### src/rtl/ram_ctrl_if.sv
// ram_ctrl_if: request/acknowledge memory bus between the control unit and
// the RAM controller.
//   req     master->slave  request strobe
//   we      master->slave  1 = store, 0 = load
//   addr    master->slave  word address
//   wdata   master->slave  store data
//   busy    slave->master  controller not idle
//   ack     slave->master  one-cycle completion pulse
//   rdata   slave->master  last load result
//   out_val slave->master  memory-mapped output register
interface ram_ctrl_if #(
    parameter int unsigned DATA_WIDTH = 8,
    parameter int unsigned ADDR_WIDTH = 4
);
    logic                  req;
    logic                  we;
    logic [ADDR_WIDTH-1:0] addr;
    logic [DATA_WIDTH-1:0] wdata;
    logic                  busy;
    logic                  ack;
    logic [DATA_WIDTH-1:0] rdata;
    logic [DATA_WIDTH-1:0] out_val;

    modport master (
        output req, we, addr, wdata,
        input  busy, ack, rdata, out_val
    );

    modport slave (
        input  req, we, addr, wdata,
        output busy, ack, rdata, out_val
    );
endinterface

### src/rtl/ram_ctrl.sv
// ram_ctrl: single-port RAM with request/acknowledge handshake, configurable
// wait states and a memory-mapped output register.
//   clk    system clock, all state changes on the rising edge
//   reset  asynchronous, active-low reset
//   bus    ram_ctrl_if slave port (req/we/addr/wdata in; busy/ack/rdata/out_val out)
// Operands are latched on acceptance; a request is only sampled in IDLE.
// The storage array mem is not reset and may be preloaded hierarchically.
module ram_ctrl #(
  parameter int unsigned DATA_WIDTH  = 8,
  parameter int unsigned ADDR_WIDTH  = 4,
  parameter int unsigned WAIT_STATES = 0,
  parameter int unsigned OUT_ADDR    = 2**ADDR_WIDTH - 1
) (
  input logic       clk,
  input logic       reset,
  ram_ctrl_if.slave bus
);
  localparam int unsigned DEPTH = 2**ADDR_WIDTH;
  localparam logic [3:0] WAIT_LOAD = (WAIT_STATES > 0) ? 4'(WAIT_STATES - 1) : '0;
  localparam logic [ADDR_WIDTH-1:0] OUT_A = ADDR_WIDTH'(OUT_ADDR);

  typedef enum logic [1:0] {IDLE, WAIT, COMMIT, ACK} state_t;

  state_t                state;
  logic [3:0]            wait_cnt;
  logic                  we_q;
  logic [ADDR_WIDTH-1:0] addr_q;
  logic [DATA_WIDTH-1:0] wdata_q;
  logic                  busy_q;
  logic                  ack_q;
  logic [DATA_WIDTH-1:0] rdata_q;
  logic [DATA_WIDTH-1:0] out_q;

  logic [DATA_WIDTH-1:0] mem [0:DEPTH-1];

  // Kept outside the reset block so the array carries no reset. An
  // asserted reset forces state to IDLE, so an uncommitted store never
  // reaches this write.
  always_ff @(posedge clk) begin
    if (state == COMMIT && we_q) begin
      mem[addr_q] <= wdata_q;
    end
  end

  always_ff @(posedge clk or negedge reset) begin
    if (!reset) begin
      state    <= IDLE;
      wait_cnt <= '0;
      we_q     <= 1'b0;
      addr_q   <= '0;
      wdata_q  <= '0;
      busy_q   <= 1'b0;
      ack_q    <= 1'b0;
      rdata_q  <= '0;
      out_q    <= '0;
    end else begin
      case (state)
        IDLE: begin
          ack_q <= 1'b0;
          if (bus.req) begin
            we_q    <= bus.we;
            addr_q  <= bus.addr;
            wdata_q <= bus.wdata;
            busy_q  <= 1'b1;
            if (WAIT_STATES > 0) begin
              wait_cnt <= WAIT_LOAD;
              state    <= WAIT;
            end else begin
              state <= COMMIT;
            end
          end
        end
        WAIT: begin
          if (wait_cnt == '0) begin
            state <= COMMIT;
          end else begin
            wait_cnt <= wait_cnt - 4'd1;
          end
        end
        COMMIT: begin
          if (we_q) begin
            if (addr_q == OUT_A) begin
              out_q <= wdata_q;
            end
          end else begin
            rdata_q <= mem[addr_q];
          end
          ack_q <= 1'b1;
          state <= ACK;
        end
        ACK: begin
          ack_q  <= 1'b0;
          busy_q <= 1'b0;
          state  <= IDLE;
        end
        default: begin
          ack_q  <= 1'b0;
          busy_q <= 1'b0;
          state  <= IDLE;
        end
      endcase
    end
  end

  assign bus.busy    = busy_q;
  assign bus.ack     = ack_q;
  assign bus.rdata   = rdata_q;
  assign bus.out_val = out_q;
endmodule

### src/flat_wrapper.sv
// flat-port wrapper written by rule: the top's interface ports become plain ports
module ram_ctrl_flat 
#(
  parameter int unsigned DATA_WIDTH  = 8,
  parameter int unsigned ADDR_WIDTH  = 4,
  parameter int unsigned WAIT_STATES = 0,
  parameter int unsigned OUT_ADDR    = 2**ADDR_WIDTH - 1
)
  (clk, reset, bus_req, bus_we, bus_addr, bus_wdata, bus_busy, bus_ack, bus_rdata, bus_out_val);
  ram_ctrl_if #(.DATA_WIDTH(DATA_WIDTH), .ADDR_WIDTH(ADDR_WIDTH)) bus_i ();
  input logic clk;
  input logic reset;
  input wire logic [$bits(bus_i.req)-1:0] bus_req;
  input wire logic [$bits(bus_i.we)-1:0] bus_we;
  input wire logic [$bits(bus_i.addr)-1:0] bus_addr;
  input wire logic [$bits(bus_i.wdata)-1:0] bus_wdata;
  output wire logic [$bits(bus_i.busy)-1:0] bus_busy;
  output wire logic [$bits(bus_i.ack)-1:0] bus_ack;
  output wire logic [$bits(bus_i.rdata)-1:0] bus_rdata;
  output wire logic [$bits(bus_i.out_val)-1:0] bus_out_val;
  assign bus_i.req = bus_req;
  assign bus_i.we = bus_we;
  assign bus_i.addr = bus_addr;
  assign bus_i.wdata = bus_wdata;
  assign bus_busy = bus_i.busy;
  assign bus_ack = bus_i.ack;
  assign bus_rdata = bus_i.rdata;
  assign bus_out_val = bus_i.out_val;
  ram_ctrl #(.DATA_WIDTH(DATA_WIDTH), .ADDR_WIDTH(ADDR_WIDTH), .WAIT_STATES(WAIT_STATES), .OUT_ADDR(OUT_ADDR)) u_core (.clk(clk), .reset(reset), .bus(bus_i));
endmodule
### config.mk
export PLATFORM = asap7
export DESIGN_NAME = ram_ctrl_flat
export DESIGN_NICKNAME = d
export VERILOG_FILES = /design/src/rtl/ram_ctrl_if.sv /design/src/rtl/ram_ctrl.sv /design/src/flat_wrapper.sv
export SDC_FILE = /design/constraint.sdc
export NUM_CORES = 1
export LEC_CHECK = 0
export BUFFER_PORTS_ARGS = -buffer_cell BUFx4_ASAP7_75t_R
export CAP_MARGIN = 0
export CORE_ASPECT_RATIO = 1.75
export CORE_MARGIN = 2
export CORE_UTILIZATION = 45
export CORNER = BC
export CTS_CLUSTER_SIZE = 24
export DETAILED_ROUTE_END_ITERATION = 16
export PLACE_DENSITY = 0.66
export SLEW_MARGIN = 15
export SYNTH_ARGS = -nofsm -noshare
export SYNTH_HDL_FRONTEND = slang
export SYNTH_SLANG_ARGS = --single-unit
### constraint.sdc
# times in ps, capacitances in fF
create_clock -name clk -period 210 [get_ports clk]
set_clock_uncertainty 20 [all_clocks]
set_input_delay 0 -clock clk [delete_from_list [all_inputs] [get_ports clk]]
set_output_delay 0 -clock clk [all_outputs]
set_load 1 [all_outputs]
### asap7_excerpts/config.mk
# From asap7/config.mk (excerpt)
# A value set with ?= is a default, which the design's own settings replace.
export DONT_USE_CELLS          = *x1p*_ASAP7* *xp*_ASAP7*
export DONT_USE_CELLS          += SDF* ICG*
export IO_PLACER_H             ?= M4
export IO_PLACER_V             ?= M5
export MIN_ROUTING_LAYER       ?= M2
export MIN_CLK_ROUTING_LAYER   ?= M4
export MAX_ROUTING_LAYER       ?= M7
### asap7_excerpts/tech.lef
# From asap7/lef/asap7_tech_1x_201209.lef (excerpt)
LAYER M1
  TYPE ROUTING ;
  DIRECTION VERTICAL ;
  PITCH 0.036 ;
  WIDTH 0.018 ;
END M1
LAYER M2
  TYPE ROUTING ;
  DIRECTION HORIZONTAL ;
  WIDTH 0.018 ;
  PITCH 0.045 0.036 ;
END M2
LAYER M3
  TYPE ROUTING ;
  DIRECTION VERTICAL ;
  PITCH 0.036 ;
  WIDTH 0.018 ;
END M3
LAYER M4
  TYPE ROUTING ;
  DIRECTION HORIZONTAL ;
  PITCH 0.048 ;
  WIDTH 0.024 ;
END M4
LAYER M5
  TYPE ROUTING ;
  DIRECTION VERTICAL ;
  PITCH 0.048 ;
  WIDTH 0.024 ;
END M5
LAYER M6
  TYPE ROUTING ;
  DIRECTION HORIZONTAL ;
  PITCH 0.064 ;
  WIDTH 0.032 ;
END M6
LAYER M7
  TYPE ROUTING ;
  DIRECTION VERTICAL ;
  PITCH 0.064 ;
  WIDTH 0.032 ;
  TYPE ROUTING ;
  DIRECTION VERTICAL ;
END M7
# From asap7/lef/asap7sc7p5t_28_R_1x_220121a.lef (excerpt)
SITE asap7sc7p5t
  CLASS CORE ;
  SIZE 0.054 BY 0.270 ;
END asap7sc7p5t
### asap7_excerpts/setRC.tcl
# From asap7/setRC.tcl (excerpt)
# Resistance in kohm and capacitance in fF, per um of wire. Final timing uses extracted values instead.
set_layer_rc -layer M2 -resistance 4.62311E-02 -capacitance 1.84542E-01
set_layer_rc -layer M3 -resistance 3.63251E-02 -capacitance 1.53955E-01
set_layer_rc -layer M4 -resistance 2.03083E-02 -capacitance 1.89434E-01
set_layer_rc -layer M5 -resistance 1.93005E-02 -capacitance 1.71593E-01
set_layer_rc -layer M6 -resistance 1.18619E-02 -capacitance 1.76146E-01
set_layer_rc -layer M7 -resistance 1.25311E-02 -capacitance 1.47030E-01
set_wire_rc -signal -resistance 3.23151E-02 -capacitance 1.73323E-01
set_wire_rc -clock -resistance 5.13971E-02 -capacitance 1.44549E-01
### asap7_excerpts/cells.lib
/* Parts of the Liberty data used for synthesis and timing (excerpt, values as in the source). It
   holds, for a selection of cell families, the type with the most total area after synthesis (run
   1). It also covers part of the worst setup path after layout (run 1). Delay tables are given for
   some arcs of that path, cut to the rows and columns near its slews and loads. Where several
   tables fit an arc's edges, the slowest sets its delay; tables that set no delay on this path are
   left out. Further tables are examples, with their first few index points only. All files have the
   units and conditions of the first. Everything else is left out. */
/* asap7/lib/NLDM/asap7sc7p5t_AO_RVT_FF_nldm_211120.lib.gz */
library (asap7sc7p5t_AO_RVT_FF_nldm_211120) {
  delay_model : table_lookup;
  capacitive_load_unit (1,ff);
  leakage_power_unit : "1pW";
  time_unit : "1ps";
  voltage_unit : "1V";
  nom_temperature : 0;
  nom_voltage : 0.77;
  operating_conditions (PVT_0P77V_0C) {
    process : 1;
    temperature : 0;
    voltage : 0.77;
  }
  lu_table_template (delay_template_7x7_x1) {
    variable_1 : input_net_transition;
    variable_2 : total_output_net_capacitance;
  }
  cell (AO21x1_ASAP7_75t_R) {
    area : 0.08748;
    pin (Y) {
      direction : output;
      function : "(A1 * A2) + (B)";
      max_capacitance : 46.08;
      timing () {
        related_pin : "B";
        timing_sense : positive_unate;
        timing_type : combinational;
        when : "(!A1 * A2)";
        cell_rise (delay_template_7x7_x1) {
          index_1 ("5, 10, 20");
          index_2 ("0.72, 1.44");
          values ( \
            "10.343, 12.4777", \
            "11.8318, 13.9384", \
            "13.9533, 16.1035" \
          );
        }
      }
    }
    pin (A1) {
      direction : input;
      capacitance : 0.620008;
    }
    pin (A2) {
      direction : input;
      capacitance : 0.634173;
    }
    pin (B) {
      direction : input;
      capacitance : 0.634463;
    }
  }
  cell (AOI21x1_ASAP7_75t_R) {
    area : 0.11664;
    leakage_power () {
      value : 80.7926;
    }
    pin (Y) {
      direction : output;
      function : "(!A1 * !B) + (!A2 * !B)";
      max_capacitance : 23.04;
    }
    pin (A1) {
      direction : input;
      capacitance : 1.23979;
    }
    pin (A2) {
      direction : input;
      capacitance : 1.08977;
    }
    pin (B) {
      direction : input;
      capacitance : 1.24162;
    }
  }
}
/* asap7/lib/NLDM/asap7sc7p5t_INVBUF_RVT_FF_nldm_220122.lib.gz */
library (asap7sc7p5t_INVBUF_RVT_FF_nldm_211120) {
  lu_table_template (delay_template_7x7_x1) {
    variable_1 : input_net_transition;
    variable_2 : total_output_net_capacitance;
  }
  cell (BUFx3_ASAP7_75t_R) {
    area : 0.08748;
    pin (Y) {
      direction : output;
      function : "A";
      max_capacitance : 92.16;
      timing () {
        related_pin : "A";
        timing_sense : positive_unate;
        timing_type : combinational;
        cell_fall (delay_template_7x7_x1) {
          index_1 ("20, 40");
          index_2 ("5.76, 11.52");
          values ( \
            "21.196, 26.0084", \
            "26.0286, 30.9357" \
          );
        }
      }
    }
    pin (A) {
      direction : input;
      capacitance : 0.693513;
    }
  }
}
/* asap7/lib/NLDM/asap7sc7p5t_OA_RVT_FF_nldm_211120.lib.gz */
library (asap7sc7p5t_OA_RVT_FF_nldm_211120) {
  lu_table_template (delay_template_7x7_x1) {
    variable_1 : input_net_transition;
    variable_2 : total_output_net_capacitance;
  }
  cell (OA21x2_ASAP7_75t_R) {
    area : 0.10206;
    pin (Y) {
      direction : output;
      function : "(A1 * B) + (A2 * B)";
      max_capacitance : 92.16;
      timing () {
        related_pin : "A1";
        timing_sense : positive_unate;
        timing_type : combinational;
        cell_rise (delay_template_7x7_x1) {
          index_1 ("5, 10, 20, 40");
          index_2 ("1.44, 2.88");
          values ( \
            "15.7801, 18.3333", \
            "17.2546, 19.8084", \
            "20.0816, 22.6091", \
            "24.225, 26.8158" \
          );
        }
      }
    }
    pin (A1) {
      direction : input;
      capacitance : 0.618357;
    }
    pin (A2) {
      direction : input;
      capacitance : 0.64849;
    }
    pin (B) {
      direction : input;
      capacitance : 0.636321;
    }
  }
}
/* asap7/lib/NLDM/asap7sc7p5t_SIMPLE_RVT_FF_nldm_211120.lib.gz */
library (asap7sc7p5t_SIMPLE_RVT_FF_nldm_250407) {
  lu_table_template (delay_template_7x7) {
    variable_1 : input_net_transition;
    variable_2 : total_output_net_capacitance;
  }
  cell (NAND2x1_ASAP7_75t_R) {
    area : 0.08748;
    cell_leakage_power : 73.0228;
    leakage_power () {
      value : 73.0228;
    }
    pin (Y) {
      direction : output;
      function : "(!A) + (!B)";
      max_capacitance : 46.08;
    }
    pin (A) {
      direction : input;
      capacitance : 1.07898;
    }
    pin (B) {
      direction : input;
      capacitance : 1.08055;
    }
  }
  cell (NAND2x2_ASAP7_75t_R) {
    area : 0.1458;
    pin (Y) {
      direction : output;
      function : "(!A) + (!B)";
      max_capacitance : 92.16;
      timing () {
        related_pin : "B";
        timing_sense : negative_unate;
        timing_type : combinational;
        cell_rise (delay_template_7x7) {
          index_1 ("20, 40, 80");
          index_2 ("1.44, 2.88");
          values ( \
            "10.1703, 12.9648", \
            "13.4707, 17.103", \
            "18.4065, 23.1983" \
          );
        }
      }
    }
    pin (A) {
      direction : input;
      capacitance : 2.09909;
    }
    pin (B) {
      direction : input;
      capacitance : 2.22176;
    }
  }
}
/* asap7/lib/NLDM/asap7sc7p5t_SEQ_RVT_FF_nldm_220123.lib */
library (asap7sc7p5t_SEQ_RVT_FF_nldm_220123) {
  lu_table_template (delay_template_7x7) {
    variable_1 : input_net_transition;
    variable_2 : total_output_net_capacitance;
  }
  power_lut_template (passive_power_template_7x1) {
    variable_1 : input_transition_time;
  }
  cell (DFFASRHQNx1_ASAP7_75t_R) {
    area : 0.37908;
    pin (QN) {
      direction : output;
      function : "IQN";
      max_capacitance : 46.08;
      timing () {
        related_pin : "CLK";
        timing_sense : non_unate;
        timing_type : rising_edge;
        cell_fall (delay_template_7x7) {
          index_1 ("10, 20");
          index_2 ("1.44, 2.88");
          values ( \
            "41.9779, 48.2945", \
            "44.7739, 51.0991" \
          );
        }
      }
    }
    pin (CLK) {
      direction : input;
      capacitance : 0.503152;
    }
    pin (D) {
      direction : input;
      capacitance : 0.623429;
    }
    pin (RESETN) {
      direction : input;
      capacitance : 0.802909;
    }
    pin (SETN) {
      direction : input;
      capacitance : 1.16446;
    }
    ff (IQN,IQNN) {
      clear : "!SETN";
      clocked_on : "CLK";
      next_state : "!D";
      preset : "!RESETN";
    }
  }
  cell (DFFHQNx1_ASAP7_75t_R) {
    area : 0.2916;
    leakage_power () {
      value : 150.698;
    }
    pin (QN) {
      direction : output;
      function : "IQN";
      max_capacitance : 46.08;
    }
    pin (CLK) {
      direction : input;
      capacitance : 0.52201;
      internal_power () {
        when : "(!D * !QN)";
        fall_power (passive_power_template_7x1) {
          index_1 ("5, 10");
          values ( \
            "0.729938, 0.724046" \
          );
        }
      }
    }
    pin (D) {
      direction : input;
      capacitance : 0.62135;
    }
    ff (IQN,IQNN) {
      clocked_on : "CLK";
      next_state : "!D";
    }
  }
}
* Use of the excerpt's cells after synthesis (run 1)
** Cells by type
- DFFHQNx1 :: count 128, area of all instances 37.325 sq um
- DFFASRHQNx1 :: count 37, area of all instances 14.026 sq um
- AOI21x1 :: count 112, area of all instances 13.064 sq um
- NAND2x1 :: count 110, area of all instances 9.623 sq um
- OA21x2 :: count 49, area of all instances 5.001 sq um
- AO21x1 :: count 34, area of all instances 2.974 sq um
- BUFx3 :: count 10, area of all instances 0.875 sq um
- NAND2x2 :: count 5, area of all instances 0.729 sq um
- types not in the excerpt (22) :: count 349, area of all instances 30.691 sq um
- total :: count 834, area of all instances 114.307 sq um

* Slew, load and delay along the final worst setup path (run 1)
With extracted wires. A load is pins plus wire; the timer also models wire resistance, so a delay can differ from the table's value at that load.
** Launch
- Kind :: register -> register
- Launch clock arrival :: 63.2 ps
** Arcs
- DFFASRHQNx1 :: timing arc CLK to QN, edge in and out rise to fall, input wire delay 0.0 ps, input transition 12.1 ps, load 2.13 fF, arc delay 45.5 ps
- BUFx3 :: timing arc A to Y, edge in and out fall to fall, input wire delay 0.2 ps, input transition 23.4 ps, load 8.77 fF, arc delay 24.0 ps
- BUFx12f :: timing arc A to Y, edge in and out fall to fall, input wire delay 0.6 ps, input transition 19.3 ps, load 28.25 fF, arc delay 18.3 ps
- NAND2x2 :: timing arc B to Y, edge in and out fall to rise, input wire delay 11.6 ps, input transition 39.9 ps, load 0.49 fF, arc delay 11.1 ps
- OA211x2 :: timing arc B to Y, edge in and out rise to rise, input wire delay 0.0 ps, input transition 11.9 ps, load 1.32 fF, arc delay 21.1 ps
- OA21x2 :: timing arc A1 to Y, edge in and out rise to rise, input wire delay 0.2 ps, input transition 10.3 ps, load 1.10 fF, arc delay 16.7 ps
- AO21x1 :: timing arc B to Y, edge in and out rise to rise, input wire delay 0.2 ps, input transition 8.7 ps, load 1.25 fF, arc delay 13.0 ps
- OA21x2 :: timing arc A1 to Y, edge in and out rise to rise, input wire delay 0.2 ps, input transition 10.9 ps, load 0.74 fF, arc delay 16.3 ps
** At the end point
- Data arrival time :: 242.1 ps
- Required time :: 238.0 ps
- Slack :: -4.1 ps

==> results of run 1 <==
-- routing by layer --
metal / track usage (%) / vias to the layer above
M1: - / 3095
M2: 14.6 / 4445
M3: 17.8 / 274
M4: 1.81 / 32
M5: 2.41 / 0
M6: 0 / 0
M7: 0 / -
-- path summary, 6_finish.rpt --
check	startpoint	endpoint	slack, ps	depth (start not counted)
max	u_core.addr_q[1]	u_core.bus.rdata[4]	-4	7
min	bus_we	u_core.we_q	6	8
max reg2reg	u_core.addr_q[1]	u_core.bus.rdata[4]	-4	7
min reg2reg	u_core.mem[9][3]	u_core.mem[9][3]	15	1
max in group asynchronous	reset	u_core.bus.out_val[0]	105	8
min in group asynchronous	reset	u_core.bus.out_val[7]	9	7
-- cell usage in the layout (no fill, tap or decap), types with 34 or more instances in the layout --
| cell | n |
|---|---|
| OA21x2 | 49 |
| INVx1 | 69 |
| AO21x1 | 34 |
| BUFx3 | 42 |
| AND2x2 | 76 |
| AND3x1 | 35 |
| BUFx4 | 35 |
| AOI21x1 | 112 |
| DFFASRHQNx1 | 37 |
| DFFHQNx1 | 128 |
| TIEHIx1 | 37 |
| NAND2x1 | 104 |
| OA211x2 | 41 |
| BUFx2 | 90 |
-- worst max-delay path, delay by kind of cell (launching register included) --
| kind | cells | cell delay [ps] |
|---|---|---|
| compound gates | 4 | 67 |
| buf+inv | 2 | 42 |
| flops | 1 | 45 |
| simple gates | 1 | 11 |
-- power breakdown --
| part | switching (mW) | internal [mW] | total (mW) |
|---|---|---|---|
| Combinational | 1.43 | 1.44 | 2.87 |
| Clock | 0.478 | 0.665 | 1.14 |
| Sequential | 0.447 | 2.19 | 2.64 |
-- final cells by class --
class	count	area (µm²)
clock buffer	24	4.83
clock inverter	8	0.714
fill	1275	110
inverter	72	3.28
multi-input combinational	535	54.5
sequential	165	51.4
tap	154	4.49
tie	37	1.62
timing repair buffer	194	18.2
-- sequential cells by signal, indices dropped and copies added, names as in the netlist --
signal and cells:
u_core.wait_cnt 4, u_core.bus.rdata 8, u_core.bus.ack 1, u_core.bus.out_val 8
u_core.mem 128, u_core.we_q 1, u_core.wdata_q 8, u_core.state 2
u_core.addr_q 4, u_core.bus.busy 1
-- what timing repair did --
item / in CTS / in global routing
endpoints found under the setup margin: 26 / 83
pin swaps: 1 / 12
hold buffers: 90 / 0
setup buffers: 3 / 4
gates cloned: 0 / 4
hold endpoints to repair: 52 / 0
resized for setup: 9 / 35
-- logic make-up after synthesis --
kind of cell           after synthesis  synth area share [%]
XOR/XNOR                             2                 0.281
AND/OR/NAND/NOR                    289                  22.9
other                                1                0.0383
AO/OA/AOI/OAI                      244                  23.6
buffers and inverters              133                  8.28
flip-flops                         165                  44.9
-- per-stage QoR --
stage | TNS (ps) | total power [mW] | std cells | util, % | area (µm²)
2_1_floorplan | -20.3 | 4.81 | 870 | - | 116
3_3_place_gp | -57.1 | 5.31 | 1056 | 49.6 | 124
3_5_place_dp | -91.5 | 5.32 | 1056 | 49.6 | 124
4_1_cts | -8.70 | 6.54 | 1181 | 54.8 | 136
5_1_grt | -205 | 6.85 | 1189 | 55.8 | 139
6_report | -15.7 | 6.65 | 1189 | 55.8 | 139
==> impl_results.md, run 1 <==
* Routed wl M4 at 142 µm
* DIE WIDTH at 16.0 µm
* Register area share after synthesis at 44.9%
* Synth top area share at 32.7%
* Worst Path Arrival at 242 ps
* Worst-Skew Late Latency at 65 ps
* RSZ-0062 raised after global routing: true
* Critical-path cell list: BUFx3 > BUFx12f > NAND2x2 > OA211x2 > OA21x2 > AO21x1 > OA21x2
* HPWL Detailed at 1750 µm
* WHS at 6.24 ps
* Pre-CTS setup slack at -4.54 ps
* Clk buf depth at 2
* Warning count from the yosys run at 1
* Core footprint at 249 µm²
* Final ANT Viol Nets at 0
* Top-count cell post-synth: DFFHQNx1
* Syn_area_per_cell at 0.137 µm²
* Worst Path Max Fanout at 20
* Crit path top cell by count: OA21x2
* Worst setup margin at -4.06 ps
* HP Class: in2reg
* Avg Vias per Cell at 6.60
* First-pass GRT wire length at 3890 µm
* Number of I/O port buffers at 33
* Tcrit/Tclk final at 102%
* Pins Over Slew Limit at 0
* ANT cells at 0
* CP Launch Type: flop
* Top_reg_cell synth: DFFHQNx1
* GRT Residual Overflow at 0
* Power per cell area at 47900 mW/mm²
* Clock Sinks at 165
* Leak pwr at 89.5 nW
* M2 wire length at 890 µm
* Status: finished with violations
* Crit path required time at 238 ps
* Synth top cells by count: 128 x DFFHQNx1, 112 x AOI21x1, 110 x NAND2x1
* DR WL/cell at 2.14 µm
* H-Tree Depth at 4
* Relative slew slack at 59.5%
* Worst-Margin Slew at 130 ps
* Endpoints failing setup at 9
* Ys async rst share at 22.4%
* Area of the die at 402 µm²
* Pre-antenna DRT Iters at 3
* # rows at 77
* GRT Overall Usage at 7.64%
* M3 wire length at 1460 µm
* Fin. Hold Viols at 0
* Seq cells post-synth at 165
* Max IR drop VDD at 13.7 mV
* Placer congestion estimate at 0.600
* Synth area leader: DFFHQNx1
* Residual DRC at 0
* Synth top area cells: DFFHQNx1 33%, DFFASRHQNx1 12%, AOI21x1 11%
* Number of global-route vias before repair at 7401
* CTS tree: built
* Failing checks: negative setup slack
* CTS clk-pin slew, worst paths at 12 ps
* Fraction of layout cells with a size suffix above 1 at 42.1%
* Fin crit period at 214 ps
* Initial Utilization at 45.9%
* Synthesis-to-finish area growth at 21.6%
* # IOs at 34
* Die H at 25.1 µm
* Largest net degree at the start of global routing at 41
* Net count reported at finish at 1038
* F_max at 4.67 GHz
* Top layer in use: M5
* Max incr delay on CP at 45 ps
* CP endpoint kind: flop
* WL final at 2540 µm
* CP max stage cell: DFFASRHQNx1
* Cells after Synth at 834
* First DRT Iteration DRCs at 86
* Synth cell types at 30
* Vias at 7846
* Max cap viols at 0
* Mapped cell area at 114 µm²
* Crit Path Category: reg2reg
* Root buf cell: BUFx4
* CTS Buf Count at 17
(Power assumes the default switching activity.)
==> run 2, diff against run 1 <==
- PLACE_DENSITY: 0.66 -> not set
- clock period: 210 -> 250 ps (I/O delays scaled with it)
==> run 2 against run 1 <==
Net effect:
- clock power fell by 13%
- hold slack got worse by 2.0 ps
- sequential power is 14% lower
- non-clock buffer count is 42 lower
- total power is 18% lower
- the run now ends clean
- fmax is 12% lower
- setup slack improved by 11 ps
- count of clock-buffer cells in the layout rose by 4
- routed wire length is 4.8% higher
- via count shrank 2.2%
- combinational power down 24%
- critical path depth decreased by 1
==> impl_results.md, run 2 (synthesis gave the netlist of run 1 again) <==
* Max incr delay on CP at 55 ps (+9 ps)
* Area of the die at 402 µm² (unchanged)
* Leak pwr at 80.7 nW (-9.9%)
* DIE WIDTH at 16.0 µm (unchanged)
* Endpoints failing setup at 0 (-9)
* CP endpoint kind: flop
* Synthesis-to-finish area growth at 16.1%
* Relative slew slack at 56.9% (-2.6 points)
* Fin crit period at 243 ps (+28.7 ps)
* Final core occ at 53.3% (-2.5 points)
* Initial Utilization at 45.9% (unchanged)
* Number of global-route vias before repair at 7209 (-2.6%)
* Worst-Margin Slew at 138 ps (+8.39 ps)
* Fin. Hold Viols at 0 (unchanged)
* First DRT Iteration DRCs at 177 (+110%)
* Worst Path Arrival at 281 ps (+39 ps)
* Tcrit/Tclk final at 97.1% (-4.8 points)
* Status: finished, final reports clean
* Net count reported at finish at 996 (-4.0%)
* Routed wl M4 at 130 µm (-8.5%)
* Vias at 7671 (-2.2%)
* Max IR drop VDD at 10.2 mV (-26%)
* Residual DRC at 0 (unchanged)
* GRT Residual Overflow at 0 (unchanged)
* H-Tree Depth at 4 (unchanged)
* Critical-path cell list: BUFx3 > AND3x1 > OA211x2 > AO21x1 > OR4x1 > OA21x2
* Die H at 25.1 µm (unchanged)
* CTS clk-pin slew, worst paths at 12 ps (about the same)
* Number of I/O port buffers at 33 (unchanged)
* Placed inst area at 120 µm² (-3.2%)
* Commonest non-fill, non-tap cells in the layout: 128 x DFFHQNx1, 112 x AOI21x1, 110 x NAND2x1, 98 x BUFx2, 77 x AND2x2
* HP Class: in2reg
* Power per cell area at 41000 mW/mm² (-14%)
* Core footprint at 249 µm² (unchanged)
* Clk buf depth at 2 (unchanged)
* Pins Over Slew Limit at 0 (unchanged)
* Placer congestion estimate at 0.603 (+0.57%)
* Pre-CTS setup slack at 10.1 ps (+14.7 ps)
* M3 wire length at 1590 µm (+9.2%)
* Worst setup margin at 7.23 ps (+11.3 ps)
* CTS tree: built
* Final setup TNS at 0 ps (+15.7 ps)
* M2 wire length at 872 µm (-2.0%)
* CTS Buf Count at 17 (unchanged)
* First-pass GRT wire length at 4030 µm (+3.6%)
* Max reg flops at 128 (unchanged)
* Root buf cell: BUFx4
* Crit path required time at 288 ps (+50 ps)
* Cell family with most CP delay: compound AO/OA/AOI/OAI gates
* Cell area after layout at 133 µm² (-4.5%)
* F_max at 4.12 GHz (-12%)
* Pre-antenna DRT Iters at 3 (unchanged)
* Critical path buffer and inverter count at 1 (-1)
* Pwr Total at 5.45 mW (-18%)
* # rows at 77 (unchanged)
* HPWL Detailed at 1860 µm (+6.6%)
* Worst-Skew Late Latency at 67 ps (+2 ps)
* Commonest non-fill, non-tap cell in the layout: DFFHQNx1
* Crit Path Category: reg2reg
* Fraction of layout cells with a size suffix above 1 at 38.8% (-3.4 points)
* CP max stage cell: DFFASRHQNx1
* RSZ-0062 raised after global routing: false
* Largest net degree at the start of global routing at 83 (+100%)
* Max cap viols at 0 (unchanged)
* Biggest register: u_core.mem
* Clock Sinks at 165 (unchanged)
* DR WL/cell at 2.32 µm (+8.6%)
* Fill cells at 1274 (-0.078%)
* # IOs at 34 (unchanged)
* GRT Overall Usage at 8.07% (+0.43 points)
* CP Launch Type: flop
* Avg Vias per Cell at 6.69 (+1.3%)
* ANT cells at 0 (unchanged)
* WL final at 2670 µm (+4.8%)
* Final ANT Viol Nets at 0 (unchanged)
* Worst Path Max Fanout at 20 (unchanged)
run 2: cell types whose count changed in the layout (fill, tap and decap cells not counted), moves of 3 or more:
| cell | delta |
|---|---|
| NOR2x1 | +3 |
| BUFx8 | -3 |
| NOR2x2 | -3 |
| BUFx2 | +8 |
| BUFx24 | +3 |
| BUFx12f | -5 |
| NAND2x1 | +6 |
| BUFx6f | -15 |
| INVx5 | -3 |
| BUFx3 | -23 |
| NAND2x2 | -6 |
| OR2x2 | +5 |
| OR2x6 | -5 |
run 2: power breakdown:
part / internal, mW / switching (mW) / total [mW]
clock network: 0.604 / 0.388 / 0.992
registers: 1.84 / 0.416 / 2.26
logic: 1.07 / 1.12 / 2.19
run 2: final cells by class:
type | instances | area, µm² | share of cell area, %
tie | 37 | 1.62 | 1.22
clock buffer | 28 | 5.44 | 4.10
tap | 154 | 4.49 | 3.38
timing repair buffer | 152 | 12.9 | 9.72
inverter | 72 | 3.22 | 2.43
clock inverter | 4 | 0.292 | 0.220
multi-input combinational | 535 | 53.5 | 40.3
sequential | 165 | 51.4 | 38.7
run 2: metal layers:
metal | GRT usage [%] | up-vias | part of all wire, %
M2 | 14.2 | 4354 | 33
M5 | 2.32 | 0 | 2.6
M1 | - | 3011 | -
M3 | 19.8 | 265 | 60
M7 | 0 | - | 0
M4 | 2.19 | 41 | 4.9
M6 | 0 | 0 | 0
run 2: stage by stage:
step	hold WS, ps	std cells
global route	1.98	1147
floorplan	-36.9	870
global placement	-5.93	1017
detailed placement	-6.20	1017
CTS	0.0582	1145
finish	4.24	1147
run 2: path summary, 6_finish.rpt:
kind / startpoint / to / slack, ps / depth (start not counted)
worst max-delay path: u_core.addr_q[0] / u_core.bus.rdata[6] / 7 / 6
worst min-delay path: bus_wdata[6] / u_core.wdata_q[6] / 4 / 8
worst max register to register: u_core.addr_q[0] / u_core.bus.rdata[6] / 7 / 6
worst min register to register: u_core.mem[13][0] / u_core.mem[13][0] / 15 / 1
max in group asynchronous: reset / u_core.bus.rdata[7] / 139 / 8
min in group asynchronous: reset / u_core.bus.rdata[2] / 9 / 7
run 2: worst reg2reg max path: cells and delay by family, from the launching register on:
| kind | cells | stage delay (ps) |
|---|---|---|
| AOI/OAI and AO/OA | 3 | 72 |
| and+or+nand+nor | 2 | 59 |
| DFF | 1 | 55 |
| buffers and inverters | 1 | 32 |
run 2: timing repair:
item / 4_1_cts / 5_1_grt
endpoints found under the hold margin: 52 / 0
hold buffers: 96 / 0
gates resized for setup: 0 / 0
setup endpoints to repair: 0 / 3
setup buffers: 0 / 2
==> run 3, diff against run 2 <==
- CORE_UTILIZATION: 45 -> 40
- CTS_CLUSTER_SIZE: 24 -> not set
==> run 3 against run 2 <==
Net effect:
- routed wire length is 4.1% lower
- register-to-register slack worse by 4 ps
- combinational power decreased by 2%
- total power is 4.5% higher
- setup slack worse by 4.1 ps
- fmax fell by 1.7%
- hold slack lost 1.2 ps
- largest cell class unchanged
- final area increased by 1.2%
- sequential power is essentially flat
- die area rose by 9.9%
- critical path depth unchanged
- count of clock-buffer cells in the layout unchanged
==> impl_results.md, run 3 (synthesis gave the netlist of run 1 again) <==
* Status: finished, final reports clean
* CTS tree: built
* CP endpoint kind: flop
* Crit path required time at 274 ps (-14 ps)
* RSZ-0062 raised after global routing: false
* Layout Cells excl Fill at 1152 (+0.44%)
* Number of global-route vias before repair at 7170 (-0.54%)
* GRT Residual Overflow at 0 (unchanged)
* CP Launch Type: flop
* Max IR drop VDD at 10.4 mV (+2.5%)
* Pre-antenna DRT Iters at 3 (unchanged)
* Synthesis-to-finish area growth at 17.6%
* Placer congestion estimate at 0.565 (-6.3%)
* CP max stage cell: DFFASRHQNx1
* Worst Path Max Fanout at 55 (+180%)
* Placed inst area at 120 µm² (+0.54%)
* Endpoints failing setup at 0 (unchanged)
* Fill cells at 1390 (+9.1%)
* Pins Over Slew Limit at 0 (unchanged)
* Area of the die at 442 µm² (+9.9%)
* WL final at 2560 µm (-4.1%)
* GRT Overall Usage at 7.16% (-0.90 points)
* DIE WIDTH at 16.8 µm (+4.6%)
* Number of I/O port buffers at 33 (unchanged)
* Biggest register: u_core.mem
* # rows at 82 (+6.5%)
* Avg Vias per Cell at 6.60 (-1.3%)
* Cell area after layout at 134 µm² (+1.2%)
* CTS clk-pin slew, worst paths at 11 ps (-2 ps)
* Die H at 26.4 µm (+5.1%)
* Fraction of layout cells with a size suffix above 1 at 38.5% (-0.31 points)
* Commonest non-fill, non-tap cell in the layout: DFFHQNx1
* H-Tree Depth at 4 (unchanged)
* Largest net degree at the start of global routing at 56 (-33%)
* M2 usage at 14.3% (+0.073 points)
* F_max at 4.05 GHz (-1.7%)
* Crit Path Category: reg2reg
* Setup bufs post-CTS at 0 (unchanged)
* First DRT Iteration DRCs at 127 (-28%)
* Fin. Hold Viols at 0 (unchanged)
* M4 Usage GRT at 2.11% (-0.089 points)
* Worst-Skew Late Latency at 63 ps (-4 ps)
* Critical-path cell list: BUFx6f > AND2x2 > AOI21x1 > AO21x1 > AO21x1 > OA21x2
* Tcrit/Tclk final at 98.8% (+1.7 points)
* Worst setup margin at 3.10 ps (-4.13 ps)
* Crit path top cell by count: AO21x1
* HP Class: in2async
* Commonest non-fill, non-tap cells in the layout: 128 x DFFHQNx1, 112 x AOI21x1, 110 x NAND2x1, 89 x BUFx2, 77 x AND2x2
* Core footprint at 281 µm² (+13%)
* Leak pwr at 82.7 nW (+2.4%)
* Worst-Margin Slew at 148 ps (+10.0 ps)
* Final ANT Viol Nets at 0 (unchanged)
* Depth of the most critical reg-to-reg path at 6 (unchanged)
* Critical path buffer and inverter count at 1 (unchanged)
* Reg area at 51.4 µm² (unchanged)
* Pre-CTS setup slack at 9.83 ps (-0.278 ps)
* First-pass GRT wire length at 3940 µm (-2.4%)
* M3 Usage GRT at 16.5% (-3.3 points)
* # IOs at 34 (unchanged)
* Max cap viols at 0 (unchanged)
* Max reg flops at 128 (unchanged)
* Worst Path Arrival at 271 ps (-10 ps)
* Root buf cell: BUFx8
* Residual DRC at 0 (unchanged)
* Max incr delay on CP at 54 ps (about the same)
* CTS Buf Count at 17 (unchanged)
* Cell depth of the worst setup path at 6 (unchanged)
* Clk buf depth at 2 (unchanged)
* Busiest layer in global routing: M3
* Net count reported at finish at 991 (-0.50%)
* Cell family with most CP delay: compound AO/OA/AOI/OAI gates
* Pwr Total at 5.69 mW (+4.5%)
* Relative slew slack at 53.8% (-3.1 points)
* Final setup TNS at 0 ps (unchanged)
* DR WL/cell at 2.22 µm (-4.5%)
* Initial Utilization at 40.7% (-5.2 points)
* Vias at 7602 (-0.90%)
* Area of the multi-input gates at 53.5 µm² (about the same)
* DP Cell Count at 1033 (+1.6%)
* HPWL Detailed at 1740 µm (-6.9%)
* Power per cell area at 42300 mW/mm² (+3.2%)
* Fin crit period at 247 ps (+4.13 ps)
* Clock Sinks at 165 (unchanged)
* ANT cells at 0 (unchanged)
run 3: cell types whose count changed in the layout (fill, tap and decap cells not counted), sizes merged:
| cell | delta |
|---|---|
| BUF | -5 |
run 3: worst paths after layout:
kind | startpoint | end | slack [ps]
worst min register to register | u_core.mem[13][0] | u_core.mem[13][0] | 15
max in group asynchronous | reset | u_core.addr_q[1] | 166
worst max register to register | u_core.addr_q[1] | u_core.bus.rdata[0] | 3
worst min-delay path | reset | u_core.bus.rdata[4] | 3
worst max-delay path | u_core.addr_q[1] | u_core.bus.rdata[0] | 3
min in group clk | bus_req | u_core.state[1] | 3
run 3: where the power goes:
group | switching, mW | internal (mW)
clock | 0.437 | 0.827
combinational | 1.08 | 1.06
sequential | 0.432 | 1.85
run 3: repair_timing:
action                                  in CTS  in global routing
hold endpoints to repair                    52                  0
endpoints found under the setup margin       0                  2
hold buffers                                87                  0
gates resized for setup                      0                  1
run 3: worst reg2reg max path, stage delays in order, from the launching register on:
cell         delay, ps
DFFASRHQNx1         54
BUFx6f              28
AND2x2              68
AOI21x1              9
AO21x1              19
AO21x1              16
OA21x2              16
run 3: cell type report:
cell class | instances | area share (%)
Clock buffer | 28 | 5.40
Multi-Input combinational cell | 535 | 39.8
Tie cell | 37 | 1.20
Tap cell | 164 | 3.56
Timing Repair Buffer | 147 | 9.20
Clock inverter | 4 | 0.249
Sequential cell | 165 | 38.2
Inverter | 72 | 2.40
run 3: stage by stage:
stage               hold slack [ps]  util, %
finish                         3.08     47.8
global placement              -5.89     42.9
floorplan                     -36.9        -
CTS                            1.35     47.8
global route                   3.31     47.8
detailed placement            -6.19     42.9
run 3: per-layer routing:
metal	wire [µm]	vias up	share of wire (%)
M1	-	3001	-
M2	956	4328	37
M3	1430	248	56
M4	137	25	5.4
M5	32	0	1.3
M6	0	0	0
M7	0	-	0
